<file path="config.mk">
export PLATFORM = ihp-sg13g2
export DESIGN_NAME = imem_access_ctrl
export DESIGN_NICKNAME = d
export VERILOG_FILES = /design/src/rtl/imem_access_ctrl.sv
export SDC_FILE = /design/constraint.sdc
export NUM_CORES = 1
export LEC_CHECK = 0
export BUFFER_PORTS_ARGS = -buffer_cell sg13g2_buf_2
export CORE_ASPECT_RATIO = 1.5
export CORE_UTILIZATION = 37
export CTS_BUF_LIST = sg13g2_buf_4
export DETAILED_ROUTE_END_ITERATION = 8
export GPL_ROUTABILITY_DRIVEN = 0
export HOLD_SLACK_MARGIN = 0.06
export PLACE_DENSITY = 0.78
export SLEW_MARGIN = 20
export SYNTH_ARGS = -nofsm -noshare
export SYNTH_HDL_FRONTEND = slang
export SYNTH_SLANG_ARGS = --single-unit
export TNS_END_PERCENT = 100
</file>
<file path="constraint.sdc">
create_clock -name clk -period 0.95 [get_ports clk]
set_clock_uncertainty 0.15 [all_clocks]
set_input_delay 0.1425 -clock clk [delete_from_list [all_inputs] [get_ports clk]]
set_output_delay 0.1425 -clock clk [all_outputs]
set_load 0.01 [all_outputs]
</file>
<file path="src/rtl/imem_access_ctrl.sv">
// Instruction-memory access controller: loader owns the single-port IMEM in BOOT,
// fetch and loader share it in RUN with a starvation guard for the loader.
module imem_access_ctrl #(
    parameter int                      PC_LENGTH   = 32,
    parameter int                      INST_LENGTH = 32,
    parameter int                      ADDR_WIDTH  = 18,
    parameter int                      STARVE_MAX  = 4,
    parameter logic [INST_LENGTH-1:0]  NOP_INST    = 32'h00000013
) (
    input  logic                    clk,
    input  logic                    rst,
    input  logic                    if_req,
    input  logic [PC_LENGTH-1:0]    if_pc,
    output logic                    if_gnt,
    output logic                    if_valid,
    output logic [INST_LENGTH-1:0]  if_inst,
    output logic                    if_misalign,
    input  logic                    ld_req,
    input  logic [ADDR_WIDTH-1:0]   ld_addr,
    input  logic [INST_LENGTH-1:0]  ld_data,
    output logic                    ld_gnt,
    input  logic                    ld_done,
    output logic                    boot_done,
    output logic                    mem_en,
    output logic                    mem_we,
    output logic [ADDR_WIDTH-1:0]   mem_addr,
    output logic [INST_LENGTH-1:0]  mem_wdata,
    input  logic [INST_LENGTH-1:0]  mem_rdata
);

    localparam int SW = $clog2(STARVE_MAX + 1);

    typedef enum logic [0:0] {
        BOOT = 1'b0,
        RUN  = 1'b1
    } state_t;

    state_t                  state_r;
    logic [SW-1:0]           starve_cnt_r;
    logic                    pending_r;
    logic [INST_LENGTH-1:0]  inst_hold_r;
    logic                    if_valid_r;
    logic                    if_misalign_r;

    logic                    aligned_s;
    logic                    ld_force_s;
    logic                    if_gnt_s;
    logic                    ld_gnt_s;
    logic                    pc_unused_s;

    assign aligned_s   = (if_pc[1:0] == 2'b00);
    assign ld_force_s  = ld_req && (!if_req || (starve_cnt_r == SW'(STARVE_MAX)));
    assign pc_unused_s = ^{if_pc[PC_LENGTH-1:ADDR_WIDTH+2]};

    // Arbitration: loader only in BOOT; in RUN fetch wins unless loader is forced.
    always_comb begin
        if_gnt_s = 1'b0;
        ld_gnt_s = 1'b0;
        if (state_r == BOOT) begin
            ld_gnt_s = ld_req;
        end else begin
            ld_gnt_s = ld_force_s;
            if_gnt_s = if_req && !ld_force_s;
        end
    end

    // Memory port drive: one operation per cycle, misaligned fetches never touch memory.
    always_comb begin
        mem_en    = 1'b0;
        mem_we    = 1'b0;
        mem_addr  = {ADDR_WIDTH{1'b0}};
        mem_wdata = {INST_LENGTH{1'b0}};
        if (ld_gnt_s) begin
            mem_en    = 1'b1;
            mem_we    = 1'b1;
            mem_addr  = ld_addr;
            mem_wdata = ld_data;
        end else if (if_gnt_s && aligned_s) begin
            mem_en   = 1'b1;
            mem_addr = if_pc[ADDR_WIDTH+1:2];
        end else begin
            mem_en = 1'b0;
        end
    end

    // Boot sequencing, loader starvation count and fetch response registers.
    always_ff @(posedge clk) begin
        if (rst) begin
            state_r       <= BOOT;
            starve_cnt_r  <= {SW{1'b0}};
            pending_r     <= 1'b0;
            inst_hold_r   <= {INST_LENGTH{1'b0}};
            if_valid_r    <= 1'b0;
            if_misalign_r <= 1'b0;
        end else begin
            if (state_r == BOOT && ld_done) begin
                state_r <= RUN;
            end else begin
                state_r <= state_r;
            end

            if (state_r == RUN && ld_req && !ld_gnt_s) begin
                if (starve_cnt_r != SW'(STARVE_MAX)) begin
                    starve_cnt_r <= starve_cnt_r + SW'(1);
                end else begin
                    starve_cnt_r <= starve_cnt_r;
                end
            end else begin
                starve_cnt_r <= {SW{1'b0}};
            end

            if_valid_r    <= if_gnt_s;
            if_misalign_r <= if_gnt_s && !aligned_s;
            pending_r     <= if_gnt_s && aligned_s;

            // Capture the read word once it has been presented so if_inst holds it later.
            if (if_gnt_s && !aligned_s) begin
                inst_hold_r <= NOP_INST;
            end else if (pending_r) begin
                inst_hold_r <= mem_rdata;
            end else begin
                inst_hold_r <= inst_hold_r;
            end
        end
    end

    assign if_gnt      = if_gnt_s;
    assign ld_gnt      = ld_gnt_s;
    assign if_valid    = if_valid_r;
    assign if_misalign = if_misalign_r;
    assign if_inst     = pending_r ? mem_rdata : inst_hold_r;
    assign boot_done   = (state_r == RUN);

endmodule

</file>
; ---- Word level (Yosys, flattened, before mapping)
; Index checks and enable logic that the tools add are counted.
[op_classes]
add_sub_neg = 1
multipliers = 0
n_div = 0
order_cmp = 0
n_eq_ne = 2
n_shift = 0
muxes = 10
bitwise = 2
reduce_logical = 15
[op_table]
columns = operator, n
row1 = two-way mux 32 bit, 2
row2 = two-way mux 18 bit, 2
row3 = logical AND 1 bit, 7
row4 = two-way mux 1 bit, 5
row5 = two-way mux 5 bit, 1
row6 = logical NOT 1 bit, 4
row7 = OR reduction 2 bit, 2
row8 = adder 3 x 1 -> 3 bit (second input constant), 1
row9 = == test 3 bit (second input constant), 1
row10 = != test 3 bit (second input constant), 1
row11 = logical NOT 2 bit, 1
row12 = NOT 1 bit, 2
row13 = logical OR 1 bit, 1
[word_totals]
ff_bits = 39
latch_bits = 0
ramBits = 0
romBits = 0
inputBits = 119
memories = 0

; ---- Longest topological paths before layout
; Gate-level depths: netlist of run 1.
[logic_depth]
ltp_word = 9
depth_mapped = 6
mapped_depth_nobuf = 4

; ---- Worst setup path before layout of run 1
; Ideal clock, no wire load.
[synth_timing]
path_kind = register to output
from = reg state_r (netlist: boot_done)
to = out mem_wdata[22]
arrival_ps = 784
required_time_ps = 657
setup_slack_ps = -127
stages_incl_launch_ff = 7
path_cell_list = dfrbpq_1 nand2_1 a22oi_1 buf_4 inv_2 buf_2 and2_1
[synth_via]
elab_chain_len = 2
[synth_rtl]
columns = item, line_no
row1 = start: declaration, 38  ; state_t state_r;
row2 = start signal: assignment, 99  ; state_r <= state_r;
row3 = two-way mux 1 bit, 59  ; if (state_r == BOOT) begin
row4 = named net ld_gnt, 21  ; output logic ld_gnt,
row5 = two-way mux 32 bit, 73  ; if (ld_gnt_s) begin
row6 = end: declaration, 27  ; output logic [INST_LENGTH-1:0] mem_wdata,
; The timed path passes the listed nets, and every way through them passes these cells.

; ---- Final worst setup path of run 1
[layout_timing]
from = reg starve_cnt_r[2]
to = out mem_addr[8]
[layout_via]
elab_chain_len = 9
[layout_rtl]
columns = item, line_no
row1 = start: declaration, 39  ; logic [SW-1:0] starve_cnt_r;
row2 = start signal: assignment, 90  ; starve_cnt_r <= {SW{1'b0}};
row3 = start signal: assignment, 104  ; starve_cnt_r <= starve_cnt_r + SW'(1);
row4 = start signal: assignment, 106  ; starve_cnt_r <= starve_cnt_r;
row5 = == test 3 bit (*), 52  ; assign ld_force_s = ld_req && (!if_req || (starve_cnt_r == SW'(STARVE_MAX)));
row6 = logical OR 1 bit (*), 52
row7 = logical AND 1 bit (*), 52
row8 = logical NOT 1 bit, 63  ; if_gnt_s = if_req && !ld_force_s;
row9 = logical AND 1 bit, 63
row10 = two-way mux 1 bit, 59
row11 = logical AND 1 bit, 78  ; end else if (if_gnt_s && aligned_s) begin
row12 = two-way mux 18 bit, 78
row13 = two-way mux 18 bit (*), 73
row14 = end: declaration, 26  ; output logic [ADDR_WIDTH-1:0] mem_addr,
; Every way passes the cells marked *; elsewhere a longest branch is shown, timed or not.

==> results.txt, run 1 <==
----------------------------------------------------
[Global route]
  Remaining global-route overflow ... 0
  Maximum number of pins on one net before global-route repair ... 9
  GRT Util Overall ... 9.07%
  Initial antenna violation count ... 0
  Via count of the first global-routing pass ... 2624
  Global-route wire length before repair ... 18800 um

[Clock network]
  Number of H-tree levels ... 3
  Worst-Skew Late Latency ... 230 ps
  Worst-path clk slew ... 40 ps
  TritonCTS Buffers ... 9
  CTS sink count ... 39
  Hold buffer count at CTS ... 4
  Clock tree from TritonCTS ... done
  Root buffer selected by CTS ... buf_4
  Clk buf depth ... 2

[Route]
  Antenna violation net count after detailed routing ... 0
  Wirelength per Cell ... 23.3 um
  Iteration-0 DRC Markers ... 145
  DRC errors left ... 0
  Final routed wirelength across all metal layers ... 13100 um
  Ratio of routed vias to standard cells ... 4.50
  Total number of vias ... 2536
  First-pass detailed-route iteration total ... 4

[Finish]
  Commonest non-fill, non-tap cells in the layout ... buf_2 (202), and2_1 (64), buf_1 (50)
  Share of layout cells above drive strength 1 ... 46.0%
  NumNets Final ... 677
  Sequential standard cell area ... 0.00191 sq mm
  Antenna Cells ... 0
  Filler Cells Inserted ... 481
  Area Growth Syn to Fin ... 88.5%
  Combined area of the multi-input logic cells ... 0.00178 sq mm
  Most frequent standard cell in the layout excluding fill and tap cells ... buf_2
  Post-layout util ... 70.9%

[STA]
  Number of hold violations in the final report ... 0
  Maximum frequency from static timing analysis ... 0.707 GHz
  Count of endpoints failing setup in the final report ... 120
  Number of max-fanout violations in the final report ... 0
  Normalized max-slew margin ... 92.6%
  TNS Setup ... -36980 ps
  Max-slew violation count ... 0
  Min cycle time layout ... 1410 ps
  Setup repair after global routing missed its margin ... yes
  Final Cycle Share ... 149%
  Smallest setup slack after layout ... -464 ps
  Worst-Margin Slew ... 184 ps

[Power and ir drop]
  Worst vdd ir ... 0.00552 V
  Power density over the cells ... 503 mW/mm^2
  Leakage Power ... 0.268 uW

[Floorplan]
  Height of the chip ... 161 um
  Initial core utilization ... 37.6%
  Std cell rows ... 33
  N_taps ... 0
  Total I/O pin count ... 208
  Placeable core region ... 0.0105 sq mm
  Die W ... 119 um
  DIE AREA ... 0.0192 sq mm

[Synthesis]
  Cell area after technology mapping ... 0.00394 sq mm
  Avg Synthesized Cell Area ... 16.6 sq um
  Cell variety after synth ... 24
  Seq/Total Area, Yosys ... 48.5%
  Flip-flop and latch count after synthesis ... 39
  Count of mapped cells out of synthesis ... 238
  Synth Warn # ... 1

[Critical path]
  Critical Path Start Type ... flip-flop
  Buffers and inverters on the worst path ... 3
  Arrival time at the worst endpoint ... 1120 ps
  Max incr delay on CP ... 180 ps
  Type of the worst setup path ... flip-flop to primary output
  Kind of cell with the highest combined delay on the critical path ... buffers and inverters
  CP endpoint kind ... primary output
  Maximum fanout encountered on the critical timing path ... 4
  Critical path required time ... 660 ps
  Critical-path top delay cell ... dfrbpq_1
  Cells along the critical path ... nor2b_2, a22oi_1, buf_4, buf_8, o21ai_1, buf_2

[Hold path]
  Type of the worst min-delay path ... primary input to flip-flop

[Placement]
  Number of input and output port buffers inserted ... 195
  Dpl hpwl ... 10400 um
  Worst slack, placed ... -258 ps

[Run status]
  Outcome ... finished, violations left
  Failing checks ... setup timing

[Job]
  Number of max-capacitance violations reported ... 0

----------------------------------------------------
==> cell usage after synthesis <==
cell / n / area share, %
mux2_1: 29 / 13
nor2_2: 1 / 0.28
buf_2: 10 / 2.3
xnor2_1: 1 / 0.37
a21oi_2: 2 / 0.74
dfrbpq_1: 39 / 48
buf_8: 1 / 0.60
nand3b_1: 2 / 0.64
buf_4: 2 / 0.74
buf_1: 3 / 0.55
inv_1: 21 / 2.9
or2_1: 2 / 0.46
nor2b_2: 1 / 0.32
nor3_1: 1 / 0.23
o21ai_1: 19 / 4.4
inv_2: 1 / 0.18
nand2_1: 2 / 0.37
nor2b_1: 7 / 1.6
and2_1: 64 / 15
nand3_1: 18 / 4.1
nor2_1: 3 / 0.55
a22oi_1: 1 / 0.28
a21oi_1: 7 / 1.6
tiehi: 1 / 0.18
==> metal layers <==
metal	vias to the layer above	GRT usage (%)	routed length, um
Metal3	69	14.3	5880
Metal5	-	0	0
Metal1	1404	-	-
Metal2	1063	22.8	6840
Metal4	0	0.121	388
==> metrics by stage <==
| step | hold WS [ps] | instance area, sq um | power (uW) | instances |
|---|---|---|---|---|
| finish | 34.2 | 7430 | 3740 | 563 |
| global route | 18.8 | 7430 | 3890 | 563 |
| CTS | 26.5 | 7200 | 3730 | 551 |
| detailed placement | 171 | 6330 | 2850 | 495 |
| global placement | 167 | 6330 | 2840 | 495 |
| floorplan | 45.2 | 4320 | 2520 | 276 |
==> power by group <==
part	switching [uW]	internal, uW
Sequential	5.08	2250
Combinational	286	429
Clock	400	370
==> state kept, by name (all words and copies together) (netlist names) <==
name and cells:
boot_done 1, inst_hold_r 32, if_misalign 1, starve_cnt_r 3, pending_r 1, if_valid 1
==> cell type report <==
type / count / share of cell area [%]
flip-flops and latches: 39 / 25.8
clock buffers: 9 / 1.76
clock inverters: 7 / 0.513
multi-input cells: 160 / 24.0
inverters: 22 / 1.68
tie cells: 39 / 3.81
repair buffers: 287 / 42.5
==> tightest hold or removal path: stages <==
cell	delay, ps
buf_2	60
mux2_1	110
and2_1	70
==> final timing paths <==
kind	depth (start not counted)	slack (ps)	start	endpoint
max reg2reg	8	-290	starve_cnt_r[2]	inst_hold_r[19]
min reg2reg	2	240	inst_hold_r[20]	inst_hold_r[20]
min	3	30	mem_rdata[20]	inst_hold_r[20]
max	6	-460	starve_cnt_r[2]	mem_addr[8]
==> what timing repair did <==
action,4_1_cts,5_1_grt
resized for setup,29,25
hold endpoints to repair,13,7
pin swaps,24,9
endpoints found under the setup margin,121,123
setup buffers,39,14
==> cell families after synthesis <==
group	Yosys count	synth area share (%)
AO/OA/AOI/OAI	29	7.00
AND/OR/NAND/NOR	101	23.3
other	1	0.184
XOR/XNOR	1	0.368
flip-flops	39	48.5
multiplexers	29	13.4
buffers and inverters	38	7.27
No activity file was read; power rests on OpenSTA's default activity.
==> run 2, diff against run 1 <==
Settings changed: ABC_AREA set to 1, CORE_UTILIZATION 37 to 38, PLACE_DENSITY 0.78 to 0.8.
Clock period 0.95 ns to 1.2 ns, I/O delays scaled along.
==> results.txt, run 2 <==
----------------------------------------------------
[Run status]
  Outcome ... finished, violations left
  Failing checks ... setup timing

[Synthesis]
  Synth Warn # ... 1
  Cell area after technology mapping ... 0.00403 sq mm
  Area leader, netlist ... dfrbpq_1
  Area fraction of the dominant cell type after synthesis ... 47.4%
  Cell types with the largest area share after synthesis ... dfrbpq_1 (47%), mux2_1 (14%), nor2b_1 (11%)
  Cell types with the highest counts after synthesis ... nor2b_1 (51), nand2_1 (50), dfrbpq_1 (39)
  Dominant cell by count in the synthesized netlist ... nor2b_1
  Seq/Total Area, Yosys ... 47.4%
  Avg Synthesized Cell Area ... 16.7 sq um
  Count of mapped cells out of synthesis ... 241
  Cell variety after synth ... 20
  Synth Flop Type ... dfrbpq_1
  Flip-flop and latch count after synthesis ... 39

[Global route]
  Remaining global-route overflow ... 0
  Via count of the first global-routing pass ... 2530
  Global-route wire length before repair ... 18200 um
  Initial antenna violation count ... 0
  GRT Util Overall ... 8.75%
  Maximum number of pins on one net before global-route repair ... 9

[Finish]
  Biggest registers after layout ... inst_hold_r: 32 flops, starve_cnt_r: 3 flops
  Sequential standard cell area ... 0.00192 sq mm
  Area Growth Syn to Fin ... 83.6%
  NumNets Final ... 664
  Share of layout cells above drive strength 1 ... 52.9%
  Antenna Cells ... 0
  Register ranked first by flip-flop count ... inst_hold_r
  Filler Cells Inserted ... 426
  Commonest non-fill, non-tap cells in the layout ... buf_2 (196), buf_1 (45), tiehi (39)
  Combined area of the multi-input logic cells ... 0.00199 sq mm
  Most frequent standard cell in the layout excluding fill and tap cells ... buf_2
  Number of flip-flops in the largest register ... 32

[Route]
  Iteration-0 DRC Markers ... 193
  Final routed wirelength across all metal layers ... 13700 um
  Wirelength per Cell ... 25.2 um
  First-pass detailed-route iteration total ... 4
  Metal2 Wirelength ... 7850 um
  Ratio of routed vias to standard cells ... 4.77
  Total number of vias ... 2597
  Antenna violation net count after detailed routing ... 0
  DRC errors left ... 0
  Length of routed Metal3 wiring ... 5430 um
  Routed length on Metal4 ... 440 um

[Critical path]
  Critical Path Start Type ... flip-flop
  Critical path required time ... 870 ps
  Type of the worst setup path ... flip-flop to primary output
  Arrival time at the worst endpoint ... 1060 ps
  CP endpoint kind ... primary output
  Maximum fanout encountered on the critical timing path ... 6

[Clock network]
  CTS sink count ... 39
  Worst-path clk slew ... 40 ps
  Root buffer selected by CTS ... buf_4
  Number of H-tree levels ... 3
  TritonCTS Buffers ... 9
  Worst-Skew Late Latency ... 220 ps
  Clock tree from TritonCTS ... done
  Clk buf depth ... 2

[Placement]
  Number of input and output port buffers inserted ... 195
  Dpl hpwl ... 10200 um
  Worst slack, placed ... -24.5 ps

[STA]
  Worst-Margin Slew ... 256 ps
  Max-slew violation count ... 0
  Smallest setup slack after layout ... -192 ps
  Maximum frequency from static timing analysis ... 0.718 GHz
  Normalized max-slew margin ... 89.8%
  Number of hold violations in the final report ... 0
  Min cycle time layout ... 1390 ps
  Setup repair after global routing missed its margin ... yes
  Final Cycle Share ... 116%
  Number of max-fanout violations in the final report ... 0
  Count of endpoints failing setup in the final report ... 67

[Power and ir drop]
  Worst vdd ir ... 0.00261 V
  Leakage Power ... 0.247 uW
  Power density over the cells ... 396 mW/mm^2
  Power Total ... 2930 uW

[Floorplan]
  Placeable core region ... 0.0101 sq mm
  Die W ... 119 um
  Initial core utilization ... 39.9%
  Std cell rows ... 32
  DIE AREA ... 0.0192 sq mm
  Total I/O pin count ... 208
  N_taps ... 0
  Height of the chip ... 161 um

[Hold path]
  Type of the worst min-delay path ... primary input to flip-flop

[Job]
  Number of max-capacitance violations reported ... 0

----------------------------------------------------
run 2: area by class of cell:
class	instances	area share (%)
flip-flops and latches	39	25.9
tie cells	39	3.83
clock buffers	9	1.77
inverters	7	0.638
clock inverters	1	0.0736
repair buffers	273	40.8
multi-input cells	176	26.9
run 2: path summary, 6_finish.rpt:
path                    from         endpoint  slack (ps)  cells past startpoint
max reg2reg        boot_done   inst_hold_r[9]         100                      8
min            mem_rdata[15]  inst_hold_r[15]          90                      3
max          starve_cnt_r[1]     mem_addr[15]        -190                      7
min reg2reg  starve_cnt_r[0]  starve_cnt_r[0]         120                      1
run 2: cell families (layout without fill, tap and decap cells):
logic type	Yosys count	count (layout)	synth area share, %
simple gates	143	143	31.5
flops	39	39	47.4
mux	32	32	14.4
buf+inv	25	290	6.08
other cells	1	39	0.180
xor+xnor	1	1	0.360
run 2: through the flow:
step | instance area, sq um | TNS (ps) | util (%) | hold slack (ps) | instances
detailed placement | 6240 | -113 | 61.7 | 131 | 488
global placement | 6240 | 0 | 61.7 | 124 | 488
global route | 7400 | -14780 | 73.2 | 70.8 | 544
finish | 7400 | -8700 | 73.2 | 90.2 | 544
CTS | 6840 | -8320 | 67.7 | 76.9 | 516
floorplan | 4300 | 0 | - | 85.9 | 279
run 2: where the power goes:
group / internal (uW) / switching [uW]
Clock: 277 / 289
Sequential: 1780 / 4.89
Combinational: 341 / 235
Total: 2400 / 529
run 2: per-layer routing:
metal / track usage [%] / up-vias / part of all wire (%)
Metal4: 0.825 / 0 / 3.2
Metal1: - / 1388 / -
Metal5: 0 / - / 0
Metal2: 22.8 / 1153 / 57
Metal3: 12.6 / 56 / 40
run 2: critical path, stage by stage, from the launching register on:
cell	delay, ps
dfrbpq_2	200
nor2_2	90
nand3_1	120
buf_4	130
buf_8	80
nand4_1	40
nand2_1	80
buf_2	100
run 2: timing repair:
item	4_1_cts	5_1_grt
endpoints found under the hold margin	6	0
setup buffers	15	28
endpoints found under the setup margin	81	84
hold buffers	3	0
pin swaps	1	0
gates resized for setup	48	42
==> run 3, diff against run 2 <==
Settings changed: CAP_MARGIN set to 20, CORE_UTILIZATION 38 to 37, CTS_BUF_LIST sg13g2_buf_4 to sg13g2_buf_8 sg13g2_buf_16, PLACE_DENSITY 0.8 to 0.78.
==> results.txt, run 3 (synthesized netlist as in run 2, its figures left out) <==
----------------------------------------------------
[Run status]
  Outcome ... finished, violations left
  Failing checks ... setup timing

[Floorplan]
  Std cell rows ... 33
  Placeable core region ... 0.0105 sq mm
  Total I/O pin count ... 208
  DIE AREA ... 0.0196 sq mm
  N_taps ... 0
  Die W ... 120 um
  Initial core utilization ... 38.2%
  Height of the chip ... 163 um

[Placement]
  Worst slack, placed ... -1.17 ps
  Placed Cells incl. Taps ... 486
  Dpl hpwl ... 10300 um
  Post-detailed-placement cell area ... 0.00625 sq mm
  Number of input and output port buffers inserted ... 195

[Global route]
  Maximum number of pins on one net before global-route repair ... 9
  Global-route wire length before repair ... 17800 um
  Via count of the first global-routing pass ... 2401
  GRT Util Overall ... 8.37%
  Remaining global-route overflow ... 0
  Initial antenna violation count ... 0

[Power and ir drop]
  Leakage Power ... 0.278 uW
  Proportion of total power due to net switching ... 17.1%
  Clock share of power ... 26.8%
  Sequential power share ... 55.1%
  Switch Pwr ... 557 uW
  Power density over the cells ... 448 mW/mm^2
  Share of total power in combinational logic ... 18.1%
  Worst vdd ir ... 0.00363 V
  Total internal power ... 2690 uW

[Route]
  Ratio of routed vias to standard cells ... 4.67
  Iteration-0 DRC Markers ... 114
  Antenna violation net count after detailed routing ... 0
  First-pass detailed-route iteration total ... 4
  Total number of vias ... 2404
  Wirelength per Cell ... 24.6 um
  Final routed wirelength across all metal layers ... 12700 um
  DRC errors left ... 0

[Clock network]
  Clk buf depth ... 2
  TritonCTS Buffers ... 9
  Worst-Skew Late Latency ... 170 ps
  CTS sink count ... 39
  Worst-path clk slew ... 30 ps
  Root buffer selected by CTS ... buf_8
  Number of H-tree levels ... 3
  Clock tree from TritonCTS ... done

[STA]
  Smallest setup slack after layout ... -165 ps
  Final Cycle Share ... 114%
  Max-slew violation count ... 0
  Worst-Margin Slew ... 232 ps
  Count of endpoints failing setup in the final report ... 58
  Number of max-fanout violations in the final report ... 0
  Setup repair after global routing missed its margin ... yes
  Min cycle time layout ... 1370 ps
  Normalized max-slew margin ... 90.8%
  Maximum frequency from static timing analysis ... 0.732 GHz
  Number of hold violations in the final report ... 0

[Critical path]
  Critical path required time ... 870 ps
  Flop2flop setup slack ... -90 ps
  Critical-path top delay cell ... dfrbpq_2
  Critical Path Start Type ... flip-flop
  Arrival time at the worst endpoint ... 1040 ps
  Max incr delay on CP ... 190 ps
  Cell occurring most often along the worst timing path ... nand2_2
  Worst Reg2Reg Path Length in Cells ... 11
  Critical R2R Capture ... starve_cnt_r[2]
  Maximum fanout encountered on the critical timing path ... 6
  Type of the worst setup path ... flip-flop to primary output
  CP endpoint kind ... primary output
  Cells along the critical path ... nor2_2, nand2_2, nand2_2, nand2_2, buf_8, inv_8, buf_8, nand2_1, nand2_1, buf_2
  Start of the worst register-to-register path ... starve_cnt_r[0]

[Finish]
  Share of layout cells above drive strength 1 ... 58.4%
  Register ranked first by flip-flop count ... inst_hold_r
  Final design instance area without fill ... 0.00726 sq mm
  Combined area of the multi-input logic cells ... 0.00205 sq mm
  Filler Cells Inserted ... 489
  Number of standard cells in the layout, taps in and fillers out ... 515
  NumNets Final ... 635
  Most frequent standard cell in the layout excluding fill and tap cells ... buf_2
  Commonest non-fill, non-tap cells in the layout ... buf_2 (195), nor2b_2 (41), tiehi (39)
  Biggest registers after layout ... inst_hold_r: 32 flops, starve_cnt_r: 3 flops
  Area Growth Syn to Fin ... 80.3%
  Antenna Cells ... 0
  Number of flip-flops in the largest register ... 32
  Sequential standard cell area ... 0.00192 sq mm
  Post-layout util ... 68.9%

[Job]
  Number of max-capacitance violations reported ... 0

[Hold path]
  Type of the worst min-delay path ... primary input to flip-flop
  Worst min-delay path startpoint ... ld_req
  Number of instances on the worst hold path ... 3
  Worst min-delay path endpoint ... starve_cnt_r[1]

----------------------------------------------------
## run 3: cell types whose count changed in the layout (fill, tap and decap cells not counted), sizes merged
cell,change
buf,-28
dlygate4sd3,-1
## run 3: what timing repair did
item	CTS	global route
setup buffers	13	7
resized for setup	42	52
setup endpoints to repair	84	112
endpoints found under the hold margin	3	0
pin swaps	2	1
hold buffers	2	0
## run 3: worst max-delay path by stage
stage          slack, ps  cells past startpoint            to            start
6_report            -170                     10   mem_addr[7]  starve_cnt_r[0]
5_1_grt             -240                     10   mem_addr[7]  starve_cnt_r[0]
4_1_cts             -130                     10  mem_addr[12]  starve_cnt_r[1]
3_5_place_dp          -1                      7  mem_addr[10]         if_pc[0]
3_3_place_gp           5                      7  mem_addr[12]         if_pc[0]
2_1_floorplan        170                      8  mem_addr[10]  starve_cnt_r[0]
## run 3: final cells by class
type / count / area share, %
clock inverter: 1 / 0.0749
sequential: 39 / 26.4
multi-input combinational: 176 / 28.2
inverter: 7 / 0.749
timing repair buffer: 244 / 37.7
clock buffer: 9 / 2.92
tie: 39 / 3.90
## run 3: power by group through the flow
stage | clock network, uW | registers [uW] | logic [uW]
floorplan | 0 | 1800 | 187
global placement | 0 | 1800 | 441
detailed placement | 0 | 1810 | 448
CTS | 889 | 1790 | 512
global route | 931 | 1790 | 627
finish | 871 | 1790 | 587
## run 3: metal layers
| metal | wire (um) | vias to the layer above | global-route usage [%] |
|---|---|---|---|
| Metal1 | - | 1329 | - |
| Metal2 | 7500 | 1038 | 22.7 |
| Metal3 | 5010 | 37 | 11.9 |
| Metal4 | 161 | 0 | 0 |
| Metal5 | 0 | - | 0 |
## run 3: critical path, delay by kind of cell (launching register included)
family                 cells  cell delay (ps)
AND/OR/NAND/NOR            6              380
flip-flops                 1              190
buffers and inverters      4              300
## run 3: stage by stage
step	hold WS, ps	TNS [ps]	total power (uW)
after detailed placement	123	-2.24	2250
after floorplan	85.9	0	1990
after global placement	119	0	2250
final	92.0	-6300	3250
after CTS	74.1	-5570	3190
after global routing	96.3	-11820	3350
